$ cat config.mk
export PLATFORM = ihp-sg13g2
export DESIGN_NAME = dac_prog_ctrl
export DESIGN_NICKNAME = d
export VERILOG_FILES = /design/src/rtl/nimplus_pkg.sv /design/src/rtl/dac_prog_ctrl_fifo.sv /design/src/rtl/dac_prog_ctrl.sv
export SDC_FILE = /design/constraint.sdc
export NUM_CORES = 1
export LEC_CHECK = 0
export ABC_CLOCK_PERIOD_IN_PS = 4050
export BUFFER_PORTS_ARGS = -buffer_cell sg13g2_buf_4
export CAP_MARGIN = 20
export CORE_MARGIN = 24
export CORE_UTILIZATION = 57
export CTS_BUF_LIST = sg13g2_buf_4 sg13g2_buf_8
export CTS_CLUSTER_SIZE = 6
export DETAILED_ROUTE_END_ITERATION = 12
export PLACE_DENSITY = 0.82
export RECOVER_POWER = 50
export SLEW_MARGIN = 10
export SYNTH_ARGS = -nofsm -noshare
export SYNTH_HDL_FRONTEND = slang
export SYNTH_SLANG_ARGS = --single-unit
export TNS_END_PERCENT = 5
$ cat constraint.sdc
create_clock -name MASTER_CLK -period 4.05 [get_ports MASTER_CLK]
set_clock_uncertainty 0.2 [all_clocks]
set_input_delay 0.405 -clock MASTER_CLK [delete_from_list [all_inputs] [get_ports MASTER_CLK]]
set_output_delay 0.405 -clock MASTER_CLK [all_outputs]
set_load 0.01 [all_outputs]
$ cat src/rtl/nimplus_pkg.sv
// Shared constants and types for the NIM+ DAC programming path.
package nimplus_pkg;

  localparam int DAC_WORD_BITS = 24;

  localparam logic [31:0] DAC_ADDR_DEF  = 32'h0000_0010;
  localparam logic [31:0] CTRL_ADDR_DEF = 32'h0000_0011;

  typedef enum logic [2:0] {
    IDLE,
    SETUP,
    SHIFT_HI,
    SHIFT_LO,
    HOLD
  } dac_state_t;

endpackage

$ cat src/rtl/dac_prog_ctrl_fifo.sv
// First-word-fall-through synchronous FIFO; rdata is valid whenever !empty.
module sync_fifo #(
  parameter int WIDTH = 24,
  parameter int DEPTH = 4
) (
  input  logic                     clk,
  input  logic                     rst,
  input  logic                     push,
  input  logic [WIDTH-1:0]         wdata,
  input  logic                     pop,
  output logic [WIDTH-1:0]         rdata,
  output logic                     full,
  output logic                     empty,
  output logic [$clog2(DEPTH):0]   level
);

  localparam int AW = $clog2(DEPTH);

  logic [DEPTH-1:0][WIDTH-1:0] mem_q;
  logic [AW-1:0]               wr_ptr_q, wr_ptr_d;
  logic [AW-1:0]               rd_ptr_q, rd_ptr_d;
  logic [AW:0]                 level_q, level_d;
  logic                        wr_en, rd_en;

  assign full  = (level_q == (AW+1)'(DEPTH));
  assign empty = (level_q == '0);
  assign level = level_q;
  assign rdata = mem_q[rd_ptr_q];

  // A push into a full FIFO is legal when a pop frees the slot in the same cycle.
  assign wr_en = push && (!full || pop);
  assign rd_en = pop && !empty;

  always_comb begin
    wr_ptr_d = wr_ptr_q;
    rd_ptr_d = rd_ptr_q;
    level_d  = level_q;
    if (wr_en) wr_ptr_d = wr_ptr_q + 1'b1;
    if (rd_en) rd_ptr_d = rd_ptr_q + 1'b1;
    case ({wr_en, rd_en})
      2'b10:   level_d = level_q + 1'b1;
      2'b01:   level_d = level_q - 1'b1;
      default: level_d = level_q;
    endcase
  end

  always_ff @(posedge clk or posedge rst) begin
    if (rst) begin
      wr_ptr_q <= '0;
      rd_ptr_q <= '0;
      level_q  <= '0;
    end else begin
      wr_ptr_q <= wr_ptr_d;
      rd_ptr_q <= rd_ptr_d;
      level_q  <= level_d;
    end
  end

  always_ff @(posedge clk) begin
    if (wr_en) mem_q[wr_ptr_q] <= wdata;
  end

endmodule

$ cat src/rtl/dac_prog_ctrl.sv
// Queues DAC command words from the Ethernet register bus and shifts them out
// MSB first on the NIM+ threshold DAC serial interface.
module dac_prog_ctrl
  import nimplus_pkg::*;
#(
  parameter logic [31:0] DAC_ADDR   = DAC_ADDR_DEF,
  parameter logic [31:0] CTRL_ADDR  = CTRL_ADDR_DEF,
  parameter int          CLK_DIV    = 4,
  parameter int          FIFO_DEPTH = 4
) (
  input  logic                          MASTER_CLK,
  input  logic                          reset_in,
  input  logic                          rx_wren,
  input  logic [31:0]                   rx_addr,
  input  logic [63:0]                   rx_data,
  output logic                          busy,
  output logic [$clog2(FIFO_DEPTH):0]   fifo_level,
  output logic                          overflow,
  output logic [15:0]                   words_sent,
  output logic                          DAC_SER_CLK,
  output logic                          DAC_NSYNC,
  output logic                          DAC_DIN
);

  localparam int DIVW = $clog2(2*CLK_DIV) + 1;
  localparam logic [DIVW-1:0] DIV_HALF = DIVW'(CLK_DIV - 1);
  localparam logic [DIVW-1:0] DIV_HOLD = DIVW'(2*CLK_DIV - 1);
  localparam logic [4:0]      LAST_BIT = 5'(DAC_WORD_BITS - 1);

  dac_state_t                 state_q, state_d;
  logic [DIVW-1:0]            div_q, div_d;
  logic [4:0]                 bit_q, bit_d;
  logic [DAC_WORD_BITS-1:0]   shreg_q, shreg_d;
  logic                       sclk_q, sclk_d;
  logic                       nsync_q, nsync_d;
  logic                       ovf_q, ovf_d;
  logic [15:0]                words_sent_q, words_sent_d;

  logic                       wr_dac, wr_ctrl, drop;
  logic                       fifo_push, fifo_pop, fifo_full, fifo_empty;
  logic [DAC_WORD_BITS-1:0]   fifo_rdata;
  logic [$clog2(FIFO_DEPTH):0] fifo_lvl;
  logic                       unused_rx_hi;

  assign unused_rx_hi = ^rx_data[63:DAC_WORD_BITS];

  assign wr_dac    = rx_wren && (rx_addr == DAC_ADDR);
  assign wr_ctrl   = rx_wren && (rx_addr == CTRL_ADDR);
  assign drop      = wr_dac && fifo_full && !fifo_pop;
  assign fifo_push = wr_dac && !drop;

  sync_fifo #(
    .WIDTH (DAC_WORD_BITS),
    .DEPTH (FIFO_DEPTH)
  ) u_fifo (
    .clk   (MASTER_CLK),
    .rst   (reset_in),
    .push  (fifo_push),
    .wdata (rx_data[DAC_WORD_BITS-1:0]),
    .pop   (fifo_pop),
    .rdata (fifo_rdata),
    .full  (fifo_full),
    .empty (fifo_empty),
    .level (fifo_lvl)
  );

  // DIN is the shift register MSB: after 24 shifts the register is all zero,
  // so DIN naturally returns low for HOLD and IDLE.
  always_comb begin
    state_d      = state_q;
    div_d        = div_q;
    bit_d        = bit_q;
    shreg_d      = shreg_q;
    sclk_d       = sclk_q;
    nsync_d      = nsync_q;
    words_sent_d = words_sent_q;
    fifo_pop     = 1'b0;
    case (state_q)
      IDLE: begin
        if (!fifo_empty) begin
          fifo_pop = 1'b1;
          shreg_d  = fifo_rdata;
          nsync_d  = 1'b0;
          sclk_d   = 1'b1;
          div_d    = DIV_HALF;
          bit_d    = '0;
          state_d  = SETUP;
        end
      end
      SETUP: begin
        if (div_q == '0) begin
          div_d   = DIV_HALF;
          state_d = SHIFT_HI;
        end else div_d = div_q - 1'b1;
      end
      SHIFT_HI: begin
        if (div_q == '0) begin
          sclk_d  = 1'b0;
          div_d   = DIV_HALF;
          state_d = SHIFT_LO;
        end else div_d = div_q - 1'b1;
      end
      SHIFT_LO: begin
        if (div_q == '0) begin
          sclk_d  = 1'b1;
          shreg_d = {shreg_q[DAC_WORD_BITS-2:0], 1'b0};
          if (bit_q == LAST_BIT) begin
            nsync_d      = 1'b1;
            words_sent_d = words_sent_q + 16'd1;
            div_d        = DIV_HOLD;
            state_d      = HOLD;
          end else begin
            bit_d   = bit_q + 5'd1;
            div_d   = DIV_HALF;
            state_d = SHIFT_HI;
          end
        end else div_d = div_q - 1'b1;
      end
      HOLD: begin
        if (div_q == '0) state_d = IDLE;
        else             div_d   = div_q - 1'b1;
      end
      default: state_d = IDLE;
    endcase
  end

  // A drop in the same cycle as a clear leaves the flag set.
  always_comb begin
    ovf_d = ovf_q;
    if (wr_ctrl && rx_data[0]) ovf_d = 1'b0;
    if (drop)                  ovf_d = 1'b1;
  end

  always_ff @(posedge MASTER_CLK or posedge reset_in) begin
    if (reset_in) begin
      state_q      <= IDLE;
      div_q        <= '0;
      bit_q        <= '0;
      shreg_q      <= '0;
      sclk_q       <= 1'b1;
      nsync_q      <= 1'b1;
      ovf_q        <= 1'b0;
      words_sent_q <= '0;
    end else begin
      state_q      <= state_d;
      div_q        <= div_d;
      bit_q        <= bit_d;
      shreg_q      <= shreg_d;
      sclk_q       <= sclk_d;
      nsync_q      <= nsync_d;
      ovf_q        <= ovf_d;
      words_sent_q <= words_sent_d;
    end
  end

  assign DAC_SER_CLK = sclk_q;
  assign DAC_NSYNC   = nsync_q;
  assign DAC_DIN     = shreg_q[DAC_WORD_BITS-1];
  assign overflow    = ovf_q;
  assign words_sent  = words_sent_q;
  assign fifo_level  = fifo_lvl;
  assign busy        = (state_q != IDLE) || (fifo_lvl != '0);

endmodule

==> impl_metrics.env, run 1 <==
export IMPL_maxCapViolCount=0
export IMPL_fp_dieH_um=201
export IMPL_die_area_um2=40300
export IMPL_place_congestion=0.506
export IMPL_max_freq_mhz=380
export IMPL_yosysSeqAreaShare=0.582
export IMPL_synthFlopType="dfrbpq_1"
export IMPL_drtIter0Drc=251
export IMPL_cts_root_buffer_cell="buf_8"
export IMPL_p_leak_nw=510
export IMPL_power_frac_comb=0.017
export IMPL_via_per_inst=6.13
export IMPL_rows=39
export IMPL_fin_tns_setup_ns=0
export IMPL_synthesis_instances=584
export IMPL_cp_data_required_time_ns=4.03
export IMPL_final_fill_count=927
export IMPL_yosys_area_top_type="dfrbpq_1"
export IMPL_arrival_ns=2.61
export IMPL_pin_count=123
export IMPL_clock_path_buffers=3
export IMPL_ant_nets=0
export IMPL_ctsResizeCount=0
export IMPL_wirelength_um=22800
export IMPL_violations="max-fanout violations"
export IMPL_synth_warnings=1
export IMPL_cts_sinks=158
export IMPL_cp_end_kind="flop"
export IMPL_synthTopCellsByArea="dfrbpq_1, mux2_1, mux4_1"
export IMPL_yosysTopAreaCellShare=0.582
export IMPL_first_pass_iters=5
export IMPL_cts_clk_slew_worst_paths_ns=0.02
export IMPL_post_route_period_util=0.650
export IMPL_routedWlPerCell_um=28.0
export IMPL_hold_violations=0
export IMPL_drv_fanout=1
export IMPL_grt_pass1_wl_um=36200
export IMPL_grt_max_degree=17
export IMPL_grt_setup_unrepaired="no"
export IMPL_r2r_start="u_fifo.level[0]"
export IMPL_min_to="words_sent[15]"
export IMPL_multiInputGateArea_um2=5110
export IMPL_start_kind="input pin"
export IMPL_cts_hold_buf=0
export IMPL_seq_power_share=0.599
export IMPL_crit_slowest_cell="nor3_1"
export IMPL_hp_start="words_sent[15]"
export IMPL_final_nets=914
export IMPL_postSynthAreaPerCell_um2=22.8
export IMPL_layout_drive_gt1_share=0.133
export IMPL_finalSetupViolCount=0
export IMPL_hpwl_um=17000
export IMPL_grt_ovfl_total=0
export IMPL_intPower_mw=3.02
export IMPL_report_power_total_mw=3.53
export IMPL_clkPwrFrac=0.385
export IMPL_drc=0
export IMPL_criticalPathCategory="in2reg"
export IMPL_outcome="finished, violations left"
export IMPL_p_per_area_nw_per_um2=218
export IMPL_synth_cell_area_um2=13300
export IMPL_grt_pass1_vias=5396
export IMPL_cts_setup_buffers=0
export IMPL_cts_tree="built"
export IMPL_fp_coreArea_um2=22500
export IMPL_hold_path_class="reg2reg"
export IMPL_track_usage=0.0778
export IMPL_h_tree_depth=5
export IMPL_start_util=0.591
export IMPL_slowest_delay_ns=0.65
export IMPL_areaGrowthSynthToFinish_pct=21.5
export IMPL_register_area_um2=7740
export IMPL_tightest_slew_ns=0.855
export IMPL_min_period_ns=2.63
export IMPL_die_w_um=201
export IMPL_p_switching_uw=500
export IMPL_drv_slew=0
export IMPL_ir_worst_vdd_uv=2510
export IMPL_antennaDiodeCount=0
export IMPL_insertion_delay_ns=0.30
export IMPL_reg2reg_depth=10
export IMPL_via_count=4999
export IMPL_min_delay_path_depth=1
export IMPL_numCtsBuffers=49
export IMPL_synth_cell_types=31
export IMPL_antenna_found_initial=0
export IMPL_crit_chain="dlygate4sd2_1 -> nor4_1 -> nand2_1 -> or4_1 -> or3_1 -> nor3_1 -> buf_1 -> mux2_1"
export IMPL_timing_rr_end="shreg_q[7]"
export IMPL_numPortBuffers=82
export IMPL_nWellTaps=0
export IMPL_ff2ff_setup_slack_ns=1.64
export IMPL_cp_max_fo=8
export IMPL_timing_slew_headroom=0.659
export IMPL_final_common_cell="dfrbpq_1"
export IMPL_swShare=0.142
export IMPL_final_cell_mix="dfrbpq_1, mux2_1, tiehi"
export IMPL_ys_ff_latch=158
## power by group through the flow
stage	sequential [mW]	clock [mW]	combinational (mW)
6_report	2.11	1.36	0.0588
5_1_grt	2.11	1.44	0.0649
4_1_cts	2.11	1.37	0.0575
3_5_place_dp	2.13	0	0.0574
3_3_place_gp	2.13	0	0.0559
2_1_floorplan	2.13	0	0.0166
## registers in the layout, summed over array words and instances, names as in the netlist, 2 cells and up
name	cells
bit_q	5
div_q	4
shreg_q	24
state_q	3
u_fifo.level	3
u_fifo.mem_q	96
u_fifo.rd_ptr_q	2
u_fifo.wr_ptr_q	2
words_sent	16
## metal layers
layer   global-route usage  wire length [um]
Metal3               0.118              9440
Metal5                   0                 0
Metal2               0.202             12800
Metal4                   0               572
## Yosys cell counts (3+ instances only)
| master | number |
|---|---|
| nand4_1 | 4 |
| nor2_1 | 18 |
| a22oi_1 | 3 |
| nand3b_1 | 3 |
| xor2_1 | 8 |
| inv_1 | 11 |
| o21ai_1 | 31 |
| nor3_2 | 3 |
| nor3_1 | 14 |
| nor4_1 | 10 |
| nand2b_1 | 7 |
| a21oi_1 | 36 |
| or2_1 | 5 |
| dfrbpq_1 | 158 |
| buf_1 | 25 |
| nor2b_1 | 6 |
| mux2_1 | 99 |
| xnor2_1 | 16 |
| nand2_1 | 38 |
| and2_1 | 25 |
| buf_2 | 14 |
| nand3_1 | 15 |
| mux4_1 | 24 |
## cell families after synthesis
group | count (synthesis) | synth area share
simple gates | 155 | 0.106
xor+xnor | 24 | 0.0262
other cells | 1 | 0.000546
mux | 123 | 0.204
compound gates | 71 | 0.0491
buf+inv | 52 | 0.0322
flops | 158 | 0.582
## metrics by stage
step                      hold WS (ns)  utilization  cells  setup slack [ns]  instance area (um2)
after floorplan                 0.0633            -    679              2.10                14000
after global placement          0.0728        0.672    764              1.30                15100
after detailed placement        0.0761        0.672    764              1.18                15100
after CTS                       0.0791        0.724    815              1.55                16300
after global routing            0.0712        0.718    815              1.25                16200
final                           0.0751        0.718    815              1.42                16200
## worst max-delay path by stage
| stage | start | to | depth (start not counted) |
|---|---|---|---|
| CTS | rx_addr[18] | u_fifo.mem_q[12] | 8 |
| finish | rx_addr[26] | u_fifo.mem_q[69] | 8 |
| global placement | rx_addr[19] | u_fifo.mem_q[15] | 8 |
| global route | rx_addr[26] | u_fifo.mem_q[9] | 8 |
| detailed placement | rx_addr[18] | u_fifo.mem_q[14] | 8 |
| floorplan | rx_addr[26] | u_fifo.mem_q[29] | 9 |
## final cells by class
type,instances,share of cell area
tie cells,96,0.0431
clock buffers,49,0.0715
repair buffers,126,0.0858
multi-input cells,373,0.316
flip-flops and latches,158,0.479
inverters,11,0.00371
clock inverters,2,0.000674
## critical path: cells and delay by family
kind	cells	cell delay [ns]
buf+inv	2	0.58
mux	1	0.23
simple gates	5	1.40
Note: power is estimated with default switching activity, not from simulation.
==> run 2: changes to the inputs <==
ABC_CLOCK_PERIOD_IN_PS = 2430   (was 4050)
clock period = 2.43 ns   (was 4.05 ns; I/O delays follow)
==> impl_metrics.env, run 2 (same netlist as run 1, synthesis figures left out) <==
export IMPL_tightest_slew_ns=0.465
export IMPL_track_usage=0.0801
export IMPL_rows=39
export IMPL_drt_metal2_wl_um=13100
export IMPL_finalSetupViolCount=0
export IMPL_violations="max-fanout violations"
export IMPL_worst_slack_ns=0.424
export IMPL_outcome="finished, violations left"
export IMPL_wirelength_um=23500
export IMPL_hold_violations=0
export IMPL_cts_clk_slew_worst_paths_ns=0.02
export IMPL_drc=0
export IMPL_max_freq_mhz=498
export IMPL_swShare=0.141
export IMPL_largest_register_ffs=96
export IMPL_start_util=0.591
export IMPL_nWellTaps=0
export IMPL_cpMostUsedCell="nor3_1"
export IMPL_numCtsBuffers=49
export IMPL_drtIter0Drc=229
export IMPL_intPower_mw=5.06
export IMPL_final_cell_mix="dfrbpq_1, mux2_1, tiehi"
export IMPL_cts_sinks=158
export IMPL_wl_metal3_um=9660
export IMPL_grt_ovfl_total=0
export IMPL_via_count=5115
export IMPL_numPortBuffers=82
export IMPL_die_w_um=201
export IMPL_hpwl_um=17100
export IMPL_p_leak_nw=496
export IMPL_antennaDiodeCount=0
export IMPL_p_switching_uw=829
export IMPL_crit_slowest_cell="nor3_1"
export IMPL_routedWlPerCell_um=27.7
export IMPL_final_common_cell="dfrbpq_1"
export IMPL_cp_data_required_time_ns=2.41
export IMPL_top_register="u_fifo.mem_q"
export IMPL_ir_worst_vdd_uv=2850
export IMPL_p_per_area_nw_per_um2=354
export IMPL_layout_drive_gt1_share=0.148
export IMPL_dp_cells=770
export IMPL_antenna_found_initial=0
export IMPL_seq_power_share=0.597
export IMPL_min_period_ns=2.01
export IMPL_grt_setup_unrepaired="no"
export IMPL_clock_path_buffers=3
export IMPL_grt_max_degree=17
export IMPL_cp_max_fo=8
export IMPL_ant_nets=0
export IMPL_fp_coreArea_um2=22500
export IMPL_drv_fanout=1
export IMPL_fin_cells=847
export IMPL_pin_count=123
export IMPL_start_kind="flop"
export IMPL_cts_root_buffer_cell="buf_8"
export IMPL_drv_slew=0
export IMPL_crit_chain="nor3_1 -> nor3_1 -> or3_1 -> nor3_1 -> buf_1 -> buf_2 -> mux2_1"
export IMPL_maxCapViolCount=0
export IMPL_die_area_um2=40300
export IMPL_h_tree_depth=5
export IMPL_criticalPathCategory="reg2reg"
export IMPL_hold_path_class="reg2reg"
export IMPL_power_frac_comb=0.021
export IMPL_highest_layer="Metal4"
export IMPL_place_ws_ns=0.316
export IMPL_grt_pass1_wl_um=37500
export IMPL_fp_dieH_um=201
export IMPL_post_route_period_util=0.826
export IMPL_slowest_delay_ns=0.34
export IMPL_areaGrowthSynthToFinish_pct=25.3
export IMPL_place_congestion=0.502
export IMPL_cts_tree="built"
export IMPL_insertion_delay_ns=0.30
export IMPL_timing_slew_headroom=0.815
export IMPL_fin_tns_setup_ns=0
export IMPL_grt_pass1_vias=5545
export IMPL_arrival_ns=1.98
export IMPL_first_pass_iters=4
export IMPL_dr_wl_metal4_um=757
export IMPL_final_nets=946
export IMPL_cp_end_kind="flop"
export IMPL_via_per_inst=6.04
export IMPL_clkPwrFrac=0.382
## run 2: repair_timing
item / 4_1_cts / 5_1_grt
setup endpoints to repair: 0 / 0
setup buffers: 0 / 0
hold buffers: 26 / 0
resized for setup: 0 / 0
endpoints found under the hold margin: 98 / 0
## run 2: power groups by stage
stage	registers (mW)	clock network, mW	logic, mW
global route	3.52	2.39	0.137
global placement	3.55	0	0.0937
detailed placement	3.55	0	0.0967
CTS	3.52	2.27	0.122
finish	3.52	2.25	0.126
floorplan	3.55	0	0.0276
## run 2: through the flow
stage	utilization	instance area, um2	power, mW	hold slack [ns]
after CTS	0.746	16800	5.91	0.0840
after global routing	0.740	16700	6.04	0.0973
after floorplan	-	14000	3.58	0.0633
after detailed placement	0.676	15200	3.64	0.0766
final	0.740	16700	5.89	0.0801
after global placement	0.676	15200	3.64	0.0727
## run 2: critical path: cells and delay by family (launching register included)
kind          cells  cell delay (ns)
simple gates      4             0.85
mux               1             0.20
flops             1             0.24
buf+inv           2             0.41
## run 2: worst paths after layout
path / startpoint / endpoint / slack, ns / depth (start not counted)
max: state_q[2] / u_fifo.mem_q[47] / 0.42 / 7
min: words_sent[15] / words_sent[15] / 0.08 / 1
max reg2reg: state_q[2] / u_fifo.mem_q[47] / 0.42 / 7
min reg2reg: words_sent[15] / words_sent[15] / 0.08 / 1
max in group asynchronous: reset_in / u_fifo.level[0] / 1.24 / 4
min in group asynchronous: reset_in / words_sent[3] / 0.24 / 2
## run 2: area by class of cell
class	instances	area [um2]
fill	865	5840
inverter	11	59.9
multi-input combinational	373	5120
clock buffer	49	1160
timing repair buffer	158	1880
clock inverter	2	10.9
sequential	158	7740
tie	96	697
## run 2: layer usage
| layer | vias up | track usage |
|---|---|---|
| Metal4 | 0 | 0.00288 |
| Metal5 | - | 0 |
| Metal3 | 120 | 0.121 |
| Metal2 | 2335 | 0.206 |
| Metal1 | 2660 | - |
==> run 3: changes to the inputs <==
ABC_CLOCK_PERIOD_IN_PS = 2100   (was 2430)
clock period = 2.1 ns   (was 2.43 ns; I/O delays follow)
==> impl_metrics.env, run 3 (same netlist as run 1, synthesis figures left out) <==
export IMPL_stdcell_area_um2=16800
export IMPL_via_per_inst=6.02
export IMPL_cts_root_buffer_cell="buf_8"
export IMPL_hpwl_um=17300
export IMPL_fin_cells=856
export IMPL_cp_end_kind="flop"
export IMPL_outcome="finished, violations left"
export IMPL_worst_path_buf_inv=2
export IMPL_p_leak_nw=490
export IMPL_arrival_ns=1.87
export IMPL_dr_wl_metal4_um=471
export IMPL_intPower_mw=5.86
export IMPL_p_per_area_nw_per_um2=406
export IMPL_antennaDiodeCount=0
export IMPL_cts_tree="built"
export IMPL_drv_fanout=1
export IMPL_drt_metal2_wl_um=13400
export IMPL_crit_slowest_cell="nor3_1"
export IMPL_grt_setup_unrepaired="no"
export IMPL_final_fill_count=863
export IMPL_violations="max-fanout violations"
export IMPL_insertion_delay_ns=0.30
export IMPL_seq_power_share=0.597
export IMPL_drtIter0Drc=231
export IMPL_cp_max_fo=8
export IMPL_final_common_cell="dfrbpq_1"
export IMPL_post_route_period_util=0.902
export IMPL_grt_ovfl_total=0
export IMPL_crit_family="simple AND/OR/NAND/NOR gates"
export IMPL_place_congestion=0.504
export IMPL_nWellTaps=0
export IMPL_start_util=0.591
export IMPL_fp_coreArea_um2=22500
export IMPL_drv_slew=0
export IMPL_ant_nets=0
export IMPL_crit_chain="nor3_2 -> nor3_1 -> nor3_1 -> nand3_1 -> buf_1 -> buf_2 -> mux2_1"
export IMPL_fin_tns_setup_ns=0
export IMPL_hold_violations=0
export IMPL_dp_cells=778
export IMPL_cts_sinks=158
export IMPL_place_ws_ns=0.118
export IMPL_power_frac_comb=0.022
export IMPL_start_kind="flop"
export IMPL_clkPwrFrac=0.381
export IMPL_grt_max_degree=17
export IMPL_first_pass_iters=4
export IMPL_die_w_um=201
export IMPL_via_count=5155
export IMPL_pin_count=123
export IMPL_hold_path_class="reg2reg"
export IMPL_drc=0
export IMPL_place_area_um2=15300
export IMPL_maxCapViolCount=0
export IMPL_cp_data_required_time_ns=2.08
export IMPL_largest_register_ffs=96
export IMPL_wl_metal3_um=9580
export IMPL_antenna_found_initial=0
export IMPL_h_tree_depth=5
export IMPL_cpMostUsedCell="nor3_1"
export IMPL_numPortBuffers=82
export IMPL_fp_dieH_um=201
export IMPL_final_cell_mix="dfrbpq_1, mux2_1, tiehi"
export IMPL_worst_slack_ns=0.206
export IMPL_numCtsBuffers=49
export IMPL_track_usage=0.0810
export IMPL_clock_path_buffers=3
export IMPL_p_switching_uw=957
export IMPL_criticalPathCategory="reg2reg"
export IMPL_layout_drive_gt1_share=0.145
export IMPL_max_freq_mhz=528
export IMPL_areaGrowthSynthToFinish_pct=26.1
export IMPL_routedWlPerCell_um=27.4
export IMPL_top_register="u_fifo.mem_q"
export IMPL_rows=39
export IMPL_swShare=0.140
export IMPL_cts_clk_slew_worst_paths_ns=0.02
export IMPL_ir_worst_vdd_uv=4060
export IMPL_tightest_slew_ns=0.495
export IMPL_grt_pass1_wl_um=37700
export IMPL_final_nets=955
export IMPL_timing_slew_headroom=0.803
export IMPL_report_power_total_mw=6.82
export IMPL_slowest_delay_ns=0.27
export IMPL_grt_pass1_vias=5670
export IMPL_min_period_ns=1.89
export IMPL_finalSetupViolCount=0
export IMPL_ctsResizeCount=0
export IMPL_die_area_um2=40300
export IMPL_wirelength_um=23500
==> run 3: cell types whose count changed in the layout (fill, tap and decap cells not counted), sizes merged <==
cell | previous run | this run
dlygate4sd2 | 8 | 10
buf | 173 | 179
dlygate4sd3 | 26 | 27
==> run 3: power groups by stage <==
stage | Clock (mW) | Sequential (mW) | Combinational, mW
floorplan | 0 | 4.11 | 0.0319
global route | 2.77 | 4.07 | 0.162
finish | 2.60 | 4.07 | 0.149
detailed placement | 0 | 4.10 | 0.113
CTS | 2.63 | 4.07 | 0.144
global placement | 0 | 4.10 | 0.109
==> run 3: path summary, 6_finish.rpt <==
check	startpoint	to	slack, ns	cells past startpoint
worst max-delay path	state_q[2]	u_fifo.mem_q[89]	0.21	7
worst min-delay path	words_sent[15]	words_sent[15]	0.08	1
worst max register to register	state_q[2]	u_fifo.mem_q[89]	0.21	7
worst min register to register	words_sent[15]	words_sent[15]	0.08	1
max in group asynchronous	reset_in	shreg_q[4]	0.63	5
min in group asynchronous	reset_in	words_sent[14]	0.51	3
==> run 3: area by class of cell <==
class | instances | area (um2) | share of cell area
Clock buffer | 49 | 1160 | 0.0689
Clock inverter | 2 | 10.9 | 0.000649
Inverter | 11 | 59.9 | 0.00357
Multi-Input combinational cell | 373 | 5120 | 0.305
Sequential cell | 158 | 7740 | 0.461
Tie cell | 96 | 697 | 0.0415
Timing Repair Buffer | 167 | 1990 | 0.119
==> run 3: worst reg2reg max path: cells and delay by family (launching register included) <==
| kind | cells | stage delay, ns |
|---|---|---|
| multiplexers | 1 | 0.17 |
| AND/OR/NAND/NOR | 4 | 0.75 |
| buffers and inverters | 2 | 0.42 |
| flip-flops | 1 | 0.24 |
==> run 3: through the flow <==
| step | hold WS, ns | util |
|---|---|---|
| after floorplan | 0.0633 | - |
| after global placement | 0.0717 | 0.680 |
| after detailed placement | 0.0766 | 0.680 |
| after CTS | 0.0835 | 0.752 |
| after global routing | 0.0956 | 0.745 |
| final | 0.0799 | 0.745 |
==> run 3: metal layers <==
layer	part of all wire	vias up	track usage
Metal4	0.020	0	0
Metal2	0.57	2387	0.214
Metal5	0	-	0
Metal1	-	2676	-
Metal3	0.41	92	0.120
==> run 3: timing repair <==
action,CTS,global route
hold buffers,27,0
endpoints found under the hold margin,100,0
setup buffers,0,0
